File: config.mk
export PLATFORM = ihp-sg13g2
export DESIGN_NAME = ecc_lockstep_fault_mon_flat
export DESIGN_NICKNAME = d
export VERILOG_FILES = /design/src/rtl/ecc_lockstep_fault_mon_if.sv /design/src/rtl/ecc_lockstep_fault_mon.sv /design/src/flat_wrapper.sv
export SDC_FILE = /design/constraint.sdc
export NUM_CORES = 1
export LEC_CHECK = 0
export BUFFER_PORTS_ARGS = -buffer_cell sg13g2_buf_1
export CAP_MARGIN = 40
export CORE_MARGIN = 25
export CORE_UTILIZATION = 55
export DETAILED_ROUTE_END_ITERATION = 16
export PLACE_DENSITY = 0.83
export SLEW_MARGIN = 10
export SYNTH_ARGS = -nofsm -noshare
export SYNTH_HDL_FRONTEND = slang
export SYNTH_SLANG_ARGS = --single-unit
File: constraint.sdc
create_clock -name clk -period 2.3 [get_ports clk]
set_input_delay 0.23 -clock clk [delete_from_list [all_inputs] [get_ports clk]]
set_output_delay 0.23 -clock clk [all_outputs]
set_load 0.02 [all_outputs]
File: src/rtl/ecc_lockstep_fault_mon_if.sv
// rtl/ecc_lockstep_fault_mon_if.sv - read-path beat, control and status bundle for the lockstep ECC monitor
interface ecc_lockstep_fault_mon_if #(
    parameter int DATA_WIDTH   = 107,
    parameter int PARITY_WIDTH = 8,
    parameter int CNT_W        = 8
);
    logic                    vld_in;
    logic [DATA_WIDTH-1:0]   data_in;
    logic [PARITY_WIDTH-1:0] parity_in;
    logic                    bypass;
    logic                    ecc_fault_detc_en;
    logic                    dbg_inj;
    logic                    selftest_req;
    logic                    clr;
    logic                    vld_out;
    logic [DATA_WIDTH-1:0]   data_out;
    logic                    sbit_err;
    logic                    dbit_err;
    logic                    ecc_fault;
    logic [CNT_W-1:0]        sbit_cnt;
    logic [CNT_W-1:0]        dbit_cnt;
    logic [CNT_W-1:0]        fault_cnt;
    logic                    fault_alarm;
    logic                    selftest_busy;
    logic                    selftest_done;
    logic                    selftest_pass;

    modport master (
        output vld_in, data_in, parity_in, bypass, ecc_fault_detc_en, dbg_inj, selftest_req, clr,
        input  vld_out, data_out, sbit_err, dbit_err, ecc_fault, sbit_cnt, dbit_cnt, fault_cnt,
               fault_alarm, selftest_busy, selftest_done, selftest_pass
    );

    modport slave (
        input  vld_in, data_in, parity_in, bypass, ecc_fault_detc_en, dbg_inj, selftest_req, clr,
        output vld_out, data_out, sbit_err, dbit_err, ecc_fault, sbit_cnt, dbit_cnt, fault_cnt,
               fault_alarm, selftest_busy, selftest_done, selftest_pass
    );
endinterface

File: src/rtl/ecc_lockstep_fault_mon.sv
// rtl/ecc_lockstep_fault_mon.sv - dual SECDED decode with lockstep compare, counters and self-test
module ecc_cal #(
    parameter int DATA_WIDTH   = 107,
    parameter int PARITY_WIDTH = 8
) (
    input  logic [DATA_WIDTH-1:0]   data,
    input  logic [PARITY_WIDTH-1:0] parity,
    input  logic                    bypass,
    output logic [DATA_WIDTH-1:0]   mask,
    output logic                    sbit_err,
    output logic                    dbit_err
);
    localparam int CHK = PARITY_WIDTH - 1;

    // Data bit idx sits at the idx-th non-power-of-two Hamming position; the top parity bit is overall parity.
    function automatic int data_pos(input int idx);
        int n;
        int r;
        n = 0;
        r = 0;
        for (int p = 3; p < (1 << PARITY_WIDTH); p++) begin
            if ((p & (p - 1)) != 0) begin
                if (n == idx) r = p;
                n++;
            end
        end
        return r;
    endfunction

    logic [CHK-1:0]        term [DATA_WIDTH];
    logic [DATA_WIDTH-1:0] hit;
    logic [CHK-1:0]        syn;
    logic                  ov;

    for (genvar g = 0; g < DATA_WIDTH; g++) begin : g_bit
        localparam logic [CHK-1:0] POS = CHK'(data_pos(g));
        assign term[g] = data[g] ? POS : '0;
        assign hit[g]  = (syn == POS);
    end

    always_comb begin
        syn = parity[CHK-1:0];
        for (int i = 0; i < DATA_WIDTH; i++) syn = syn ^ term[i];
    end

    assign ov = ^{data, parity};

    always_comb begin
        sbit_err = 1'b0;
        dbit_err = 1'b0;
        mask     = '0;
        if (!bypass) begin
            if (ov) begin
                sbit_err = 1'b1;
                mask     = hit;
            end else if (syn != '0) begin
                dbit_err = 1'b1;
            end
        end
    end
endmodule

module ecc_lockstep_fault_mon #(
    parameter int DATA_WIDTH   = 107,
    parameter int PARITY_WIDTH = 8,
    parameter int CNT_W        = 8,
    parameter int FAULT_THRESH = 1
) (
    input logic                     clk,
    input logic                     rst_n,
    ecc_lockstep_fault_mon_if.slave bus
);
    typedef enum logic [1:0] {ST_IDLE, ST_ARMED, ST_DONE} st_t;

    st_t                   state, state_nxt;
    logic [DATA_WIDTH-1:0] mask0, mask1, mask1_x, data_sel;
    logic                  sb0, db0, sb1, db1;
    logic                  armed, mis, rf;
    logic [CNT_W-1:0]      sbit_nxt, dbit_nxt, fault_nxt;

    logic                  vld_q, sb_q, db_q, flt_q, alarm_q, pass_q;
    logic [DATA_WIDTH-1:0] data_q;
    logic [CNT_W-1:0]      sbit_q, dbit_q, fault_q;

    ecc_cal #(.DATA_WIDTH(DATA_WIDTH), .PARITY_WIDTH(PARITY_WIDTH)) u_core0 (
        .data(bus.data_in), .parity(bus.parity_in), .bypass(bus.bypass),
        .mask(mask0), .sbit_err(sb0), .dbit_err(db0)
    );

    ecc_cal #(.DATA_WIDTH(DATA_WIDTH), .PARITY_WIDTH(PARITY_WIDTH)) u_core1 (
        .data(bus.data_in), .parity(bus.parity_in), .bypass(bus.bypass),
        .mask(mask1), .sbit_err(sb1), .dbit_err(db1)
    );

    function automatic logic [CNT_W-1:0] sat_inc(input logic [CNT_W-1:0] c, input logic inc);
        return (inc && (c != '1)) ? c + 1'b1 : c;
    endfunction

    // Self-test flips the same core-1 bit as debug injection, so a healthy comparator must report a mismatch.
    assign armed     = (state == ST_ARMED);
    assign mask1_x   = mask1 ^ DATA_WIDTH'(armed | bus.dbg_inj);
    assign mis       = |({sb0, db0, mask0} ^ {sb1, db1, mask1_x});
    assign rf        = bus.vld_in & mis & bus.ecc_fault_detc_en & ~armed;
    assign data_sel  = rf ? bus.data_in : (bus.data_in ^ mask0);
    assign sbit_nxt  = sat_inc(sbit_q, bus.vld_in & sb0);
    assign dbit_nxt  = sat_inc(dbit_q, bus.vld_in & db0);
    assign fault_nxt = sat_inc(fault_q, rf);

    always_comb begin
        state_nxt = state;
        case (state)
            ST_IDLE:  if (bus.selftest_req) state_nxt = ST_ARMED;
            ST_ARMED: if (bus.vld_in) state_nxt = ST_DONE;
            ST_DONE:  state_nxt = ST_IDLE;
            default:  state_nxt = ST_IDLE;
        endcase
    end

    always_ff @(posedge clk or negedge rst_n) begin
        if (!rst_n) begin
            state   <= ST_IDLE;
            vld_q   <= 1'b0;
            data_q  <= '0;
            sb_q    <= 1'b0;
            db_q    <= 1'b0;
            flt_q   <= 1'b0;
            sbit_q  <= '0;
            dbit_q  <= '0;
            fault_q <= '0;
            alarm_q <= 1'b0;
            pass_q  <= 1'b0;
        end else begin
            state <= state_nxt;
            vld_q <= bus.vld_in;
            if (bus.vld_in) begin
                data_q <= data_sel;
                sb_q   <= sb0;
                db_q   <= db0;
                flt_q  <= rf;
            end
            if (armed && bus.vld_in) pass_q <= mis;
            if (bus.clr) begin
                sbit_q  <= '0;
                dbit_q  <= '0;
                fault_q <= '0;
                alarm_q <= 1'b0;
            end else begin
                sbit_q  <= sbit_nxt;
                dbit_q  <= dbit_nxt;
                fault_q <= fault_nxt;
                if (fault_nxt >= CNT_W'(FAULT_THRESH)) alarm_q <= 1'b1;
            end
        end
    end

    assign bus.vld_out       = vld_q;
    assign bus.data_out      = data_q;
    assign bus.sbit_err      = sb_q;
    assign bus.dbit_err      = db_q;
    assign bus.ecc_fault     = flt_q & vld_q;
    assign bus.sbit_cnt      = sbit_q;
    assign bus.dbit_cnt      = dbit_q;
    assign bus.fault_cnt     = fault_q;
    assign bus.fault_alarm   = alarm_q;
    assign bus.selftest_busy = armed;
    assign bus.selftest_done = (state == ST_DONE);
    assign bus.selftest_pass = pass_q;
endmodule

File: src/flat_wrapper.sv
// flat-port wrapper written by rule: the top's interface ports become plain ports
module ecc_lockstep_fault_mon_flat 
#(
    parameter int DATA_WIDTH   = 107,
    parameter int PARITY_WIDTH = 8,
    parameter int CNT_W        = 8,
    parameter int FAULT_THRESH = 1
)
  (clk, rst_n, bus_vld_in, bus_data_in, bus_parity_in, bus_bypass, bus_ecc_fault_detc_en, bus_dbg_inj, bus_selftest_req, bus_clr, bus_vld_out, bus_data_out, bus_sbit_err, bus_dbit_err, bus_ecc_fault, bus_sbit_cnt, bus_dbit_cnt, bus_fault_cnt, bus_fault_alarm, bus_selftest_busy, bus_selftest_done, bus_selftest_pass);
  ecc_lockstep_fault_mon_if #(.DATA_WIDTH(DATA_WIDTH), .PARITY_WIDTH(PARITY_WIDTH), .CNT_W(CNT_W)) bus_i ();
  input logic clk;
  input logic rst_n;
  input wire logic [$bits(bus_i.vld_in)-1:0] bus_vld_in;
  input wire logic [$bits(bus_i.data_in)-1:0] bus_data_in;
  input wire logic [$bits(bus_i.parity_in)-1:0] bus_parity_in;
  input wire logic [$bits(bus_i.bypass)-1:0] bus_bypass;
  input wire logic [$bits(bus_i.ecc_fault_detc_en)-1:0] bus_ecc_fault_detc_en;
  input wire logic [$bits(bus_i.dbg_inj)-1:0] bus_dbg_inj;
  input wire logic [$bits(bus_i.selftest_req)-1:0] bus_selftest_req;
  input wire logic [$bits(bus_i.clr)-1:0] bus_clr;
  output wire logic [$bits(bus_i.vld_out)-1:0] bus_vld_out;
  output wire logic [$bits(bus_i.data_out)-1:0] bus_data_out;
  output wire logic [$bits(bus_i.sbit_err)-1:0] bus_sbit_err;
  output wire logic [$bits(bus_i.dbit_err)-1:0] bus_dbit_err;
  output wire logic [$bits(bus_i.ecc_fault)-1:0] bus_ecc_fault;
  output wire logic [$bits(bus_i.sbit_cnt)-1:0] bus_sbit_cnt;
  output wire logic [$bits(bus_i.dbit_cnt)-1:0] bus_dbit_cnt;
  output wire logic [$bits(bus_i.fault_cnt)-1:0] bus_fault_cnt;
  output wire logic [$bits(bus_i.fault_alarm)-1:0] bus_fault_alarm;
  output wire logic [$bits(bus_i.selftest_busy)-1:0] bus_selftest_busy;
  output wire logic [$bits(bus_i.selftest_done)-1:0] bus_selftest_done;
  output wire logic [$bits(bus_i.selftest_pass)-1:0] bus_selftest_pass;
  assign bus_i.vld_in = bus_vld_in;
  assign bus_i.data_in = bus_data_in;
  assign bus_i.parity_in = bus_parity_in;
  assign bus_i.bypass = bus_bypass;
  assign bus_i.ecc_fault_detc_en = bus_ecc_fault_detc_en;
  assign bus_i.dbg_inj = bus_dbg_inj;
  assign bus_i.selftest_req = bus_selftest_req;
  assign bus_i.clr = bus_clr;
  assign bus_vld_out = bus_i.vld_out;
  assign bus_data_out = bus_i.data_out;
  assign bus_sbit_err = bus_i.sbit_err;
  assign bus_dbit_err = bus_i.dbit_err;
  assign bus_ecc_fault = bus_i.ecc_fault;
  assign bus_sbit_cnt = bus_i.sbit_cnt;
  assign bus_dbit_cnt = bus_i.dbit_cnt;
  assign bus_fault_cnt = bus_i.fault_cnt;
  assign bus_fault_alarm = bus_i.fault_alarm;
  assign bus_selftest_busy = bus_i.selftest_busy;
  assign bus_selftest_done = bus_i.selftest_done;
  assign bus_selftest_pass = bus_i.selftest_pass;
  ecc_lockstep_fault_mon #(.DATA_WIDTH(DATA_WIDTH), .PARITY_WIDTH(PARITY_WIDTH), .CNT_W(CNT_W), .FAULT_THRESH(FAULT_THRESH)) u_core (.clk(clk), .rst_n(rst_n), .bus(bus_i));
endmodule
* After elaboration in Yosys (flattened, before gate mapping)
Cells that the tools add are included.
Widths: inputs -> output; s select.
** Storage, ports and cells
- Input bits :: 123
- Word-level logic and storage cells :: 385
- Flip-flop bits (word level) :: 139
** Operators by class
- $lt $le $gt $ge :: 1
- Bitwise gates (word level) :: 118
- Add/subtract/negate cells :: 3
- Mux-type cells :: 126
- Equality and inequality tests :: 114
- Reductions and logical operators :: 12
** Operators by type and width (number)
- $xor 7x7->7 :: 107
- $eq 7x7->1 const B :: 50
- $mux 7 :: 50
- $mux 107 :: 3
- $eq 7x6->1 const B :: 31
- $xor 107x107->107 :: 2
- $mux 6 :: 31
- $reduce_xor 115->1 :: 1
- $reduce_or 109->1 :: 1
- $xor 109x109->109 :: 1
- $eq 7x5->1 const B :: 15
- $mux 5 :: 15
- $eq 7x4->1 const B :: 7
- $mux 8 :: 6
- $mux 4 :: 7
- $add 8x1->8 const B :: 3
- $ne 8x8->1 const B :: 3
- $eq 7x3->1 const B :: 3
- $mux 3 :: 3
- $ge 8x1->1 const B :: 1
- $eq 7x2->1 const B :: 1
- $mux 1 :: 7
- $reduce_bool 7->1 :: 1
- $and 1x1->1 :: 6
- 11 further kinds :: 19

* Longest topological paths before layout
Gate-level depths: netlist of run 1.
- Word-level depth :: 122
- Depth in mapped cells :: 14

* By module
From an unflattened synthesis of run 1, not the netlist that was laid out.
** Second synthesis, totals
- Cells, all modules :: 2098
- Area, all modules :: 29901.3 sq um
** Modules (own cells, without submodules)
- ecc_lockstep_fault_mon :: seq. area each 6809.4 sq um, instances 1, area each 19582.8 sq um, cells each 1256
- ecc_cal (u_core.u_core0) :: seq. area each 0.0 sq um, instances 1, area each 5357.9 sq um, cells each 424
- ecc_cal (u_core.u_core1) :: seq. area each 0.0 sq um, instances 1, area each 4960.6 sq um, cells each 418

* Least setup slack after synthesis of run 1
Ideal clock, no wire load.
- Path kind :: input port to flip-flop
- Start point :: input bus_data_in[84]
- End point :: register u_core.data_q[69], in the netlist u_core.bus.data_out[69]
- Path slack :: 241 ps
- Arrival time :: 1931 ps
- Data required time :: 2172 ps
- Buffers on the path :: 2
- Stages on the path :: 14
- Cells stage by stage :: xor2_1 > xnor2_1 > xnor2_1 > xnor2_1 > xnor2_1 > xnor2_1 > xnor2_1 > xor2_1 > buf_2 > nor3_2 > buf_2 > nor2b_1 > xnor2_1 > a21oi_1
** On the way
- Cells in the longest elaborated chain, start to end :: 34
- Elaborated cells on any way between the ends :: 148
- Classes of those cells :: eq/ne: 107; mux: 9; bitwise: 29; reduce/logical: 3
** Ends and longest elaborated chain
- start, declared :: RTL line flat_wrapper.sv:14 : input wire logic [$bits(bus_i.data_in)-1:0] bus_data_in;
- $mux 7 :: RTL line ecc_lockstep_fault_mon.sv:37 : assign term[g] = data[g] ? POS : '0;
- $xor 7x7->7 (23 in series) :: RTL line ecc_lockstep_fault_mon.sv:43 : for (int i = 0; i < DATA_WIDTH; i++) syn = syn ^ term[i];
- $eq 7x2->1 (tied with other cells) :: RTL line ecc_lockstep_fault_mon.sv:38 : assign hit[g] = (syn == POS);
- $mux 107 or $mux 1 (tied branches) :: RTL line ecc_lockstep_fault_mon.sv:53, ecc_lockstep_fault_mon.sv:56
- $mux 107 or $mux 1 (tied branches) :: RTL line ecc_lockstep_fault_mon.sv:52, ecc_lockstep_fault_mon.sv:53
- $xor 107x107->107 or $mux 1 (tied branches) :: RTL line ecc_lockstep_fault_mon.sv:101, ecc_lockstep_fault_mon.sv:52
- $xor 109x109->109 :: RTL line ecc_lockstep_fault_mon.sv:102 : assign mis = |({sb0, db0, mask0} ^ {sb1, db1, mask1_x});
- $reduce_or 109->1 :: RTL line ecc_lockstep_fault_mon.sv:102
- $and 1x1->1 (3 in series) :: RTL line ecc_lockstep_fault_mon.sv:103 : assign rf = bus.vld_in & mis & bus.ecc_fault_detc_en & ~armed;
- $mux 107 (*) :: RTL line ecc_lockstep_fault_mon.sv:104 : assign data_sel = rf ? bus.data_in : (bus.data_in ^ mask0);
- end signal, assigned :: RTL line ecc_lockstep_fault_mon.sv:136 : data_q <= data_sel;
- end, declared :: RTL line ecc_lockstep_fault_mon.sv:82 : logic [DATA_WIDTH-1:0] data_q;
Every way passes the cells marked *; elsewhere a longest branch is shown, timed or not.
A chain may end at the register's enable or synchronous reset.

* Worst setup path in the final report of run 1
- Start point :: input bus_data_in[98]
- End point :: register u_core.data_q[18], in the netlist u_core.bus.data_out[18]
** On the way
- Cells in the longest elaborated chain, start to end :: 20
- Elaborated cells on any way between the ends :: 134
- Classes of those cells :: eq/ne: 107; mux: 9; bitwise: 15; reduce/logical: 3
** Ends and longest elaborated chain (RTL line)
- $mux 7 :: ecc_lockstep_fault_mon.sv:37
- $xor 7x7->7 (9 in series) :: ecc_lockstep_fault_mon.sv:43
- $eq 7x2->1 (tied with other cells) :: ecc_lockstep_fault_mon.sv:38
- $mux 107 or $mux 1 (tied branches) :: ecc_lockstep_fault_mon.sv:53, ecc_lockstep_fault_mon.sv:56
- $mux 107 or $mux 1 (tied branches) :: ecc_lockstep_fault_mon.sv:52, ecc_lockstep_fault_mon.sv:53
- $xor 107x107->107 or $mux 1 (tied branches) :: ecc_lockstep_fault_mon.sv:101, ecc_lockstep_fault_mon.sv:52
- $xor 109x109->109 :: ecc_lockstep_fault_mon.sv:102
- $reduce_or 109->1 :: ecc_lockstep_fault_mon.sv:102
- $and 1x1->1 (3 in series) :: ecc_lockstep_fault_mon.sv:103
- $mux 107 (*) :: ecc_lockstep_fault_mon.sv:104
Marks and branches as above.

==> results summary, run 1 <==
The run finished, with violations left. The final reports fail on fanout limit. The net switching fraction of the power came out at 36.9%.

The most common cell in the synthesized netlist is sg13g2_xnor2_1. The number of max-cap violations is 0. The TritonCTS clock tree is built. Setup violations remaining at the end of the flow were counted as 0. The relative area change from synthesis to final layout is 29.7%.

The dominant cell type by area after synthesis is sg13g2_dfrbpq_1. The worst hold path belongs to the class input port to flop. The die span in x is 224 um. The clock passes through at most 3 buffers. The normalized max-slew margin came out at 86.4%. The number of buffers inserted to repair setup after CTS came out at 0. After detailed routing, the total wire length is 48.7 mm. For flop-to-flop paths, the worst setup slack is 650 ps. The number of design-rule violations left by the first detailed-router iteration is 774.

In this run the critical register-to-register path is captured at u_core.bus.data_out[18]$_DFFE_PN0P_. The placed wire-length estimate is 40.4 mm. The final worst clock skew came out at 18.1 ps. For hold timing, the worst endpoint is u_core.state[0]$_DFFE_PN0P_.

The highest attainable clock frequency came out at 0.457 GHz. The worst path required time came out at 2560 ps. The completed layout was analyzed and its total power is 13500 uW. The total global routing track utilization is 12.6%. The number of resized instances in the post-cts repair step is 0. The flip-flop cell with the highest count after synthesis is sg13g2_dfrbpq_1.

STA puts the critical path data arrival time at 2440 ps. The global-route wire length before repair came out at 70.6 mm. The clock slew seen by the registers of the worst setup and hold paths is 30 ps.

The internal portion of total power is 8490 uW. After routing, the total negative slack on setup checks comes to 0 ps. In this run the number of H-tree levels came out at 5. Measured along the y axis, the die boundary spans 224 um. The worst setup path is launched from an input port. The gate count of the mapped netlist is 1033.

TritonCTS created 49 clock buffers. The fraction of synthesized area in multiplexers is 0.553%. The worst-path maximum fanout is 7. During tapcell insertion the tool placed 0 well taps. The standard cell area after detailed placement is 20100 um^2. The number of max-slew violations in the final report came out at 0. The number of global-route vias before repair came out at 9019. The sequential group share of total power is 27.4%. The worst hold path was traced through 3 stages. The simple-gate portion of the synthesized area is 17.3%. The floorplan row count came out at 45. The post-synthesis instance area is 16700 um^2. After detailed placement, the design holds a cell count of 1470.

The number of hold buffers added after cts is 0. Summing the sequential cell areas from Yosys gives 40.7% of the chip area. The clock latency at the later pin of the worst-skew pair is 380 ps. In this run the most critical hold path is launched from bus_selftest_req.

The overall die area is 50400 um^2. The synthesized area per cell is 16.2 um^2. The initial antenna violation count came out at 0. The routing usage on Metal4 came out at 1.67%. The commonest cells after synthesis are 290 x sg13g2_xnor2_1, 157 x sg13g2_nor2_1, 139 x sg13g2_dfrbpq_1, 111 x sg13g2_a21oi_1, 76 x sg13g2_xor2_1. STA classifies the critical path endpoint as a flop. The worst setup path is of the input port to flop kind.

The time the final worst path needs with I/O delays and setup came out at 2190 ps. The period utilization came out at 95.0%. The startpoint identified for the worst register-to-register timing path is u_core.state[0]$_DFFE_PN0P_. In this run the static leakage power is 0.651 uW. Summed over its instances, the top area cell type makes up 40.7% of the synthesized netlist area. The power density over the cells is 621 nW/um^2. 0 antenna diodes ended up in the layout.

Setup repair after global routing left no endpoint under its margin. The weighted congestion reported at the end of routability-driven placement came out at 0.583. In the routed design, unresolved DRC markers number 0. Measured on the finished design, the core utilization comes to 73.4%.

The count of input and output buffers is 261. The combinational cell fraction of total power came out at 50.4%. The xor and xnor fraction of the mapped netlist area came out at 31.8%. The maximum number of pins on one net before global-route repair came out at 17.

For the pin with the worst max-slew slack, the measured transition is 340 ps. Summing all non-filler instances in the final layout gives an area of 21700 um^2. The global-route congestion overflow total is 0. Clock tree synthesis selected as its root buffer the cell sg13g2_buf_8. The net count of the finished layout is 1644. The cell depth of the worst flop-to-flop path came out at 10. After synthesis, the largest family of logic cells by area is XOR/XNOR gates. The core outline area came out at 29600 um^2.

The number of storage elements in the synthesis netlist is 139. The final hold violation count came out at 0. The netlist uses 30 different library cells. The remaining antenna violation count after routing is 0. The top-level port count is 262. The Metal3 usage came out at 19.6%.

The post-route netlist has 9.08% of its cells at a drive strength greater than 1. For this run, the number of standard cells in the final layout without fillers is 1530. The share of the synthesized area in compound gates (AO/OA/AOI/OAI) is 6.34%. The Metal2 track demand over resource in global routing came out at 30.5%. Summed over all nets, the switching power comes to 4970 uW. In the post-synthesis netlist, the biggest area contributors are sg13g2_dfrbpq_1 41%, sg13g2_xnor2_1 25%, sg13g2_nor2_1 6.8%. The net count after synthesis came out at 1156.

The overall via count from detail_route is 9020. For this run, the number of Yosys warnings is 1. The clock net sink count came out at 139. The number of optimization iterations in the first detailed-route pass is 5. The part of the total power dissipated in the clock network came out at 22.2%.

The most used routing layer in global routing is Metal2. The wire length per cell is 31.8 um. The starting density of the core came out at 56.6%. IR analysis of the VDD net gives a maximum drop of 20.4 mV. The number of max-fanout violations in the final report came out at 1.

The via density per instance came out at 5.90.
## layout by cell type, fill, tap and decap left out, drive strengths merged
master	count
and3	2
inv	26
and2	7
or4	3
nand3	19
or2	5
nor4	1
xor2	76
o21ai	6
a21oi	111
xnor2	290
or3	6
nor2	173
nand2b	8
nand4	7
nand2	45
nor2b	40
buf	539
nor3	22
dfrbpq	139
mux2	5
## cell families (layout without fill, tap and decap cells)
| group | Yosys count | after routing |
|---|---|---|
| mux | 5 | 5 |
| compound gates | 117 | 117 |
| flops | 139 | 139 |
| xor+xnor | 366 | 366 |
| simple gates | 338 | 338 |
| buf+inv | 68 | 565 |
## worst max-delay path by stage
stage | startpoint | to | slack [ps]
6_report | bus_data_in[98] | u_core.bus.data_out[18]$_DFFE_PN0P_ | 110
5_1_grt | bus_data_in[98] | u_core.bus.data_out[80]$_DFFE_PN0P_ | 30
4_1_cts | bus_data_in[98] | u_core.bus.data_out[80]$_DFFE_PN0P_ | 190
3_5_place_dp | bus_data_in[29] | u_core.bus.data_out[2]$_DFFE_PN0P_ | -200
3_3_place_gp | bus_data_in[29] | u_core.bus.data_out[3]$_DFFE_PN0P_ | -130
2_1_floorplan | bus_data_in[84] | u_core.bus.data_out[69]$_DFFE_PN0P_ | 240
## critical path, cell delays in order
cell and delay [ps]:
sg13g2_buf_1 110, sg13g2_xnor2_1 130, sg13g2_xnor2_1 200, sg13g2_xnor2_1 170
sg13g2_xor2_1 220, sg13g2_xnor2_1 190, sg13g2_xor2_1 250, sg13g2_xnor2_1 180
sg13g2_buf_4 140, sg13g2_nor3_2 180, sg13g2_buf_8 130, sg13g2_nand2_1 60
sg13g2_xor2_1 160, sg13g2_a21oi_1 100
## power by group through the flow
stage	logic, uW	clock network [uW]	registers [uW]
after global routing	7230	3110	3710
after global placement	6490	0	3700
after floorplan	3750	0	3850
after detailed placement	6600	0	3710
final	6790	2990	3690
after CTS	6650	2990	3690
## state kept, by name (all words and copies together), names as in the netlist, 2 cells and up
name,flops
u_core.state,2
u_core.bus.sbit_cnt,8
u_core.bus.dbit_cnt,8
u_core.bus.fault_cnt,8
u_core.bus.data_out,107
## stage by stage
step | setup WS [ps] | hold WS (ps)
after floorplan | 241 | 236
after global placement | -133 | 250
after detailed placement | -196 | 263
after CTS | 191 | 33.3
after global routing | 28.4 | 30.6
final | 114 | 50.6
## final cells by class
class                   instances  area [um^2]
clock buffers                  49         1500
repair buffers                490         3890
multi-input cells             826         9350
inverters                      15         83.5
clock inverters                11         59.9
fillers                      1311         7860
flip-flops and latches        139         6810
## routing by layer
layer / routed length, um / up-vias
Metal1: - / 4377
Metal3: 21400 / 443
Metal5: 64 / -
Metal4: 3870 / 8
Metal2: 23300 / 4192
Power figures use the tool's default switching activity.
==> inputs of run 2 (changes only) <==
- BUFFER_PORTS_ARGS: -buffer_cell sg13g2_buf_1 -> default
- CORE_UTILIZATION: 55 -> 60
- DONT_BUFFER_PORTS: default -> 1
- PLACE_DENSITY: 0.83 -> default
- PLACE_DENSITY_LB_ADDON: default -> 0.05
==> run 2 against run 1 <==
Effect of this change: the flow finishes with violations (hold timing, fanout limit); routed wire length fell by 7.8%; global-route usage fell by 0.24 points; largest power group unchanged; core utilization fell by 1.8 points.
==> results summary, run 2 (synthesis results as in run 1) <==
The run finished, with violations left. The final reports fail on hold timing, fanout limit. The weighted congestion reported at the end of routability-driven placement is 0.577. The setup slack at placement came out at -55.1 ps.

The final instance count without filler cells is 1168. The first detailed-routing pass took 5 iterations. Net switching is 36.6% of the power. The sequential group share of total power is 30.1%. Setup repair after global routing left no endpoint under its margin. The Metal2 track demand over resource in global routing is 28.7%. The starting density of the core is 62.0%. Setup slack on the critical path of the routed design comes to 229 ps. The number of buffers inserted to repair setup after CTS is 0. The number of max-cap violations came out at 0. For this block, the via count after detailed routing is 7350. The number of cells in the design after placement is 1068.

The clock slew seen by the registers of the worst setup and hold paths is 30 ps. The final hold violation count came out at 14. The number of hold buffers added after cts is 31.

Setup violations remaining at the end of the flow were counted as 0. In the final routing, the length of wire on Metal2 measures 21.5 mm. The floorplan row count came out at 43. The period utilization is 90.1%. The layout net count came out at 1282. The total global routing track utilization came out at 12.4%. The clock arrives with 6.44 ps of skew.

The critical path class is input port to flop. The number of flip-flops under the largest register name is 107. The largest buffer count on any clock path is 3.

The maximum resistive drop on vdd came out at 66.0 mV. Using the TritonRoute via totals, the vias-per-cell ratio works out to 6.29. The placed wire-length estimate is 34.7 mm.

Dividing the detail-routed wire length by the instance count gives 38.4 um. The number of resized instances in the post-cts repair step is 0. The switching power is 4770 uW. The number of global-route vias before repair is 7697.

The global-route wire length before repair is 63.6 mm. Dividing total power by cell area gives a power density of 673 nW/um^2. The internal portion of total power is 8250 uW. The overall die area is 47100 um^2. At the worst endpoint, the arrival time is 2310 ps. The cell sitting at the root of the clock tree is a sg13g2_buf_8. The number of design-rule violations left by the first detailed-router iteration is 449. The most used routing layer in global routing is Metal2. The remaining antenna violation count after routing is 0. The type of the tightest min-delay check is input port to asynchronous set/reset pin.

For the worst setup path, the data required time is 2530 ps. The number of max-fanout violations in the final report is 1. Detailed routing placed a total of 1.95 mm of wire on Metal4. In this run the horizontal extent of the chip is 217 um. The diode insertion count for antenna repair came out at 0. The post-route netlist has 11.1% of its cells at a drive strength greater than 1. The library cell used most frequently in the layout, excluding fill and tap cells, is sg13g2_xnor2_1.

The number of tap cells added at floorplan is 0. Along the worst path, the maximum fanout reaches 8. TritonCTS built the clock tree. The highest attainable clock frequency came out at 0.483 GHz. The maximum number of pins on one net before global-route repair is 224.

The leakage component of the power came out at 0.618 uW. Global routing consumed, on the Metal4 layer, 0.690% of the routing resources. The measured slew at the worst slew-check pin came out at 337 ps.

The TritonCTS buffer count is 49. The number of max-slew violations in the final report came out at 0. The worst slack on hold paths is -23.9 ps. The clock net sink count came out at 139. In this run the tool buffered the top-level ports with 0 buffer cells. The worst pin sits at a relative slew slack of 86.6%. The time the final worst path needs with I/O delays and setup came out at 2070 ps. The final routed wirelength across all metal layers is 44.9 mm. The combinational cell fraction of total power is 47.0%. The post-route DRC violation count came out at 0. The clock latency at the later pin of the worst-skew pair came out at 370 ps. The Metal3 usage came out at 21.0%. The die is 217 um tall.

The part of the total power dissipated in the clock network came out at 22.9%. The type of element launching the critical path is an input port. Relative to the synthesized area, the layout overhead comes to 15.5%. The detailed-routed wire length on Metal3 came out at 21.4 mm. The type of destination of the critical path is a flop. The top-level port count came out at 262.

In the layout the commonest cells are 290 x sg13g2_xnor2_1, 157 x sg13g2_nor2_1, 139 x sg13g2_dfrbpq_1. The number of levels in the clock H-tree came out at 5. The core outline area came out at 27000 um^2. The global-route congestion overflow total is 0. The initial antenna violation count is 0.
## run 2: changes by cell type in the layout (fill, tap and decap cells not counted), sizes merged
cell         delta
buf           -398
dlygate4sd3    +36
## run 2: layout make-up
type	instances	area [um^2]
inverters	15	83.5
repair buffers	128	1520
multi-input cells	826	9350
fillers	1230	7660
clock buffers	49	1500
flip-flops and latches	139	6810
clock inverters	11	59.9
## run 2: per-layer routing
metal	part of all wire [%]	up-vias
Metal5	0.020	-
Metal4	4.4	4
Metal3	48	184
Metal2	48	3515
Metal1	-	3647
## run 2: worst max-delay path: stages
cell and delay, ps:
sg13g2_xnor2_1 80, sg13g2_xnor2_1 120, sg13g2_xnor2_1 180, sg13g2_buf_2 160, sg13g2_xnor2_1 100, sg13g2_xnor2_1 140, sg13g2_xnor2_1 130, sg13g2_xnor2_1 190
sg13g2_xnor2_1 220, sg13g2_nand3_1 260, sg13g2_buf_2 190, sg13g2_nor2_1 100, sg13g2_xnor2_1 110, sg13g2_a21oi_1 90
## run 2: final timing paths
check | from | end | slack [ps] | cells past startpoint
max reg2reg | u_core.state[0]$_DFFE_PN0P_ | u_core.bus.data_out[15]$_DFFE_PN0P_ | 320 | 10
max in group asynchronous | rst_n | u_core.bus.fault_alarm$_DFFE_PN0P_ | 1750 | 1
min reg2reg | u_core.state[1]$_DFFE_PN0P_ | u_core.state[0]$_DFFE_PN0P_ | 270 | 1
max | bus_data_in[37] | u_core.bus.data_out[15]$_DFFE_PN0P_ | 230 | 14
min in group clk | bus_vld_in | u_core.state[1]$_DFFE_PN0P_ | 0 | 1
min | rst_n | u_core.bus.sbit_cnt[3]$_DFFE_PN0P_ | -20 | 0
## run 2: metrics by stage
step | hold slack, ps | setup TNS, ps | area, um^2 | util, % | total power [uW]
CTS | 1.15 | 0 | 19200 | 71.2 | 13000
floorplan | 236 | 0 | 16700 | - | 7600
global route | 1.48 | 0 | 19300 | 71.6 | 13600
finish | -23.9 | 0 | 19300 | 71.6 | 13000
global placement | 253 | -185 | 17200 | 63.5 | 9880
detailed placement | 265 | -456 | 17200 | 63.5 | 9910
## run 2: power groups by stage
| stage | Clock [uW] | Combinational [uW] | Sequential, uW |
|---|---|---|---|
| finish | 2980 | 6120 | 3920 |
| global placement | 0 | 5930 | 3950 |
| CTS | 2980 | 6040 | 3930 |
| global route | 3090 | 6580 | 3950 |
| floorplan | 0 | 3750 | 3850 |
| detailed placement | 0 | 5960 | 3950 |
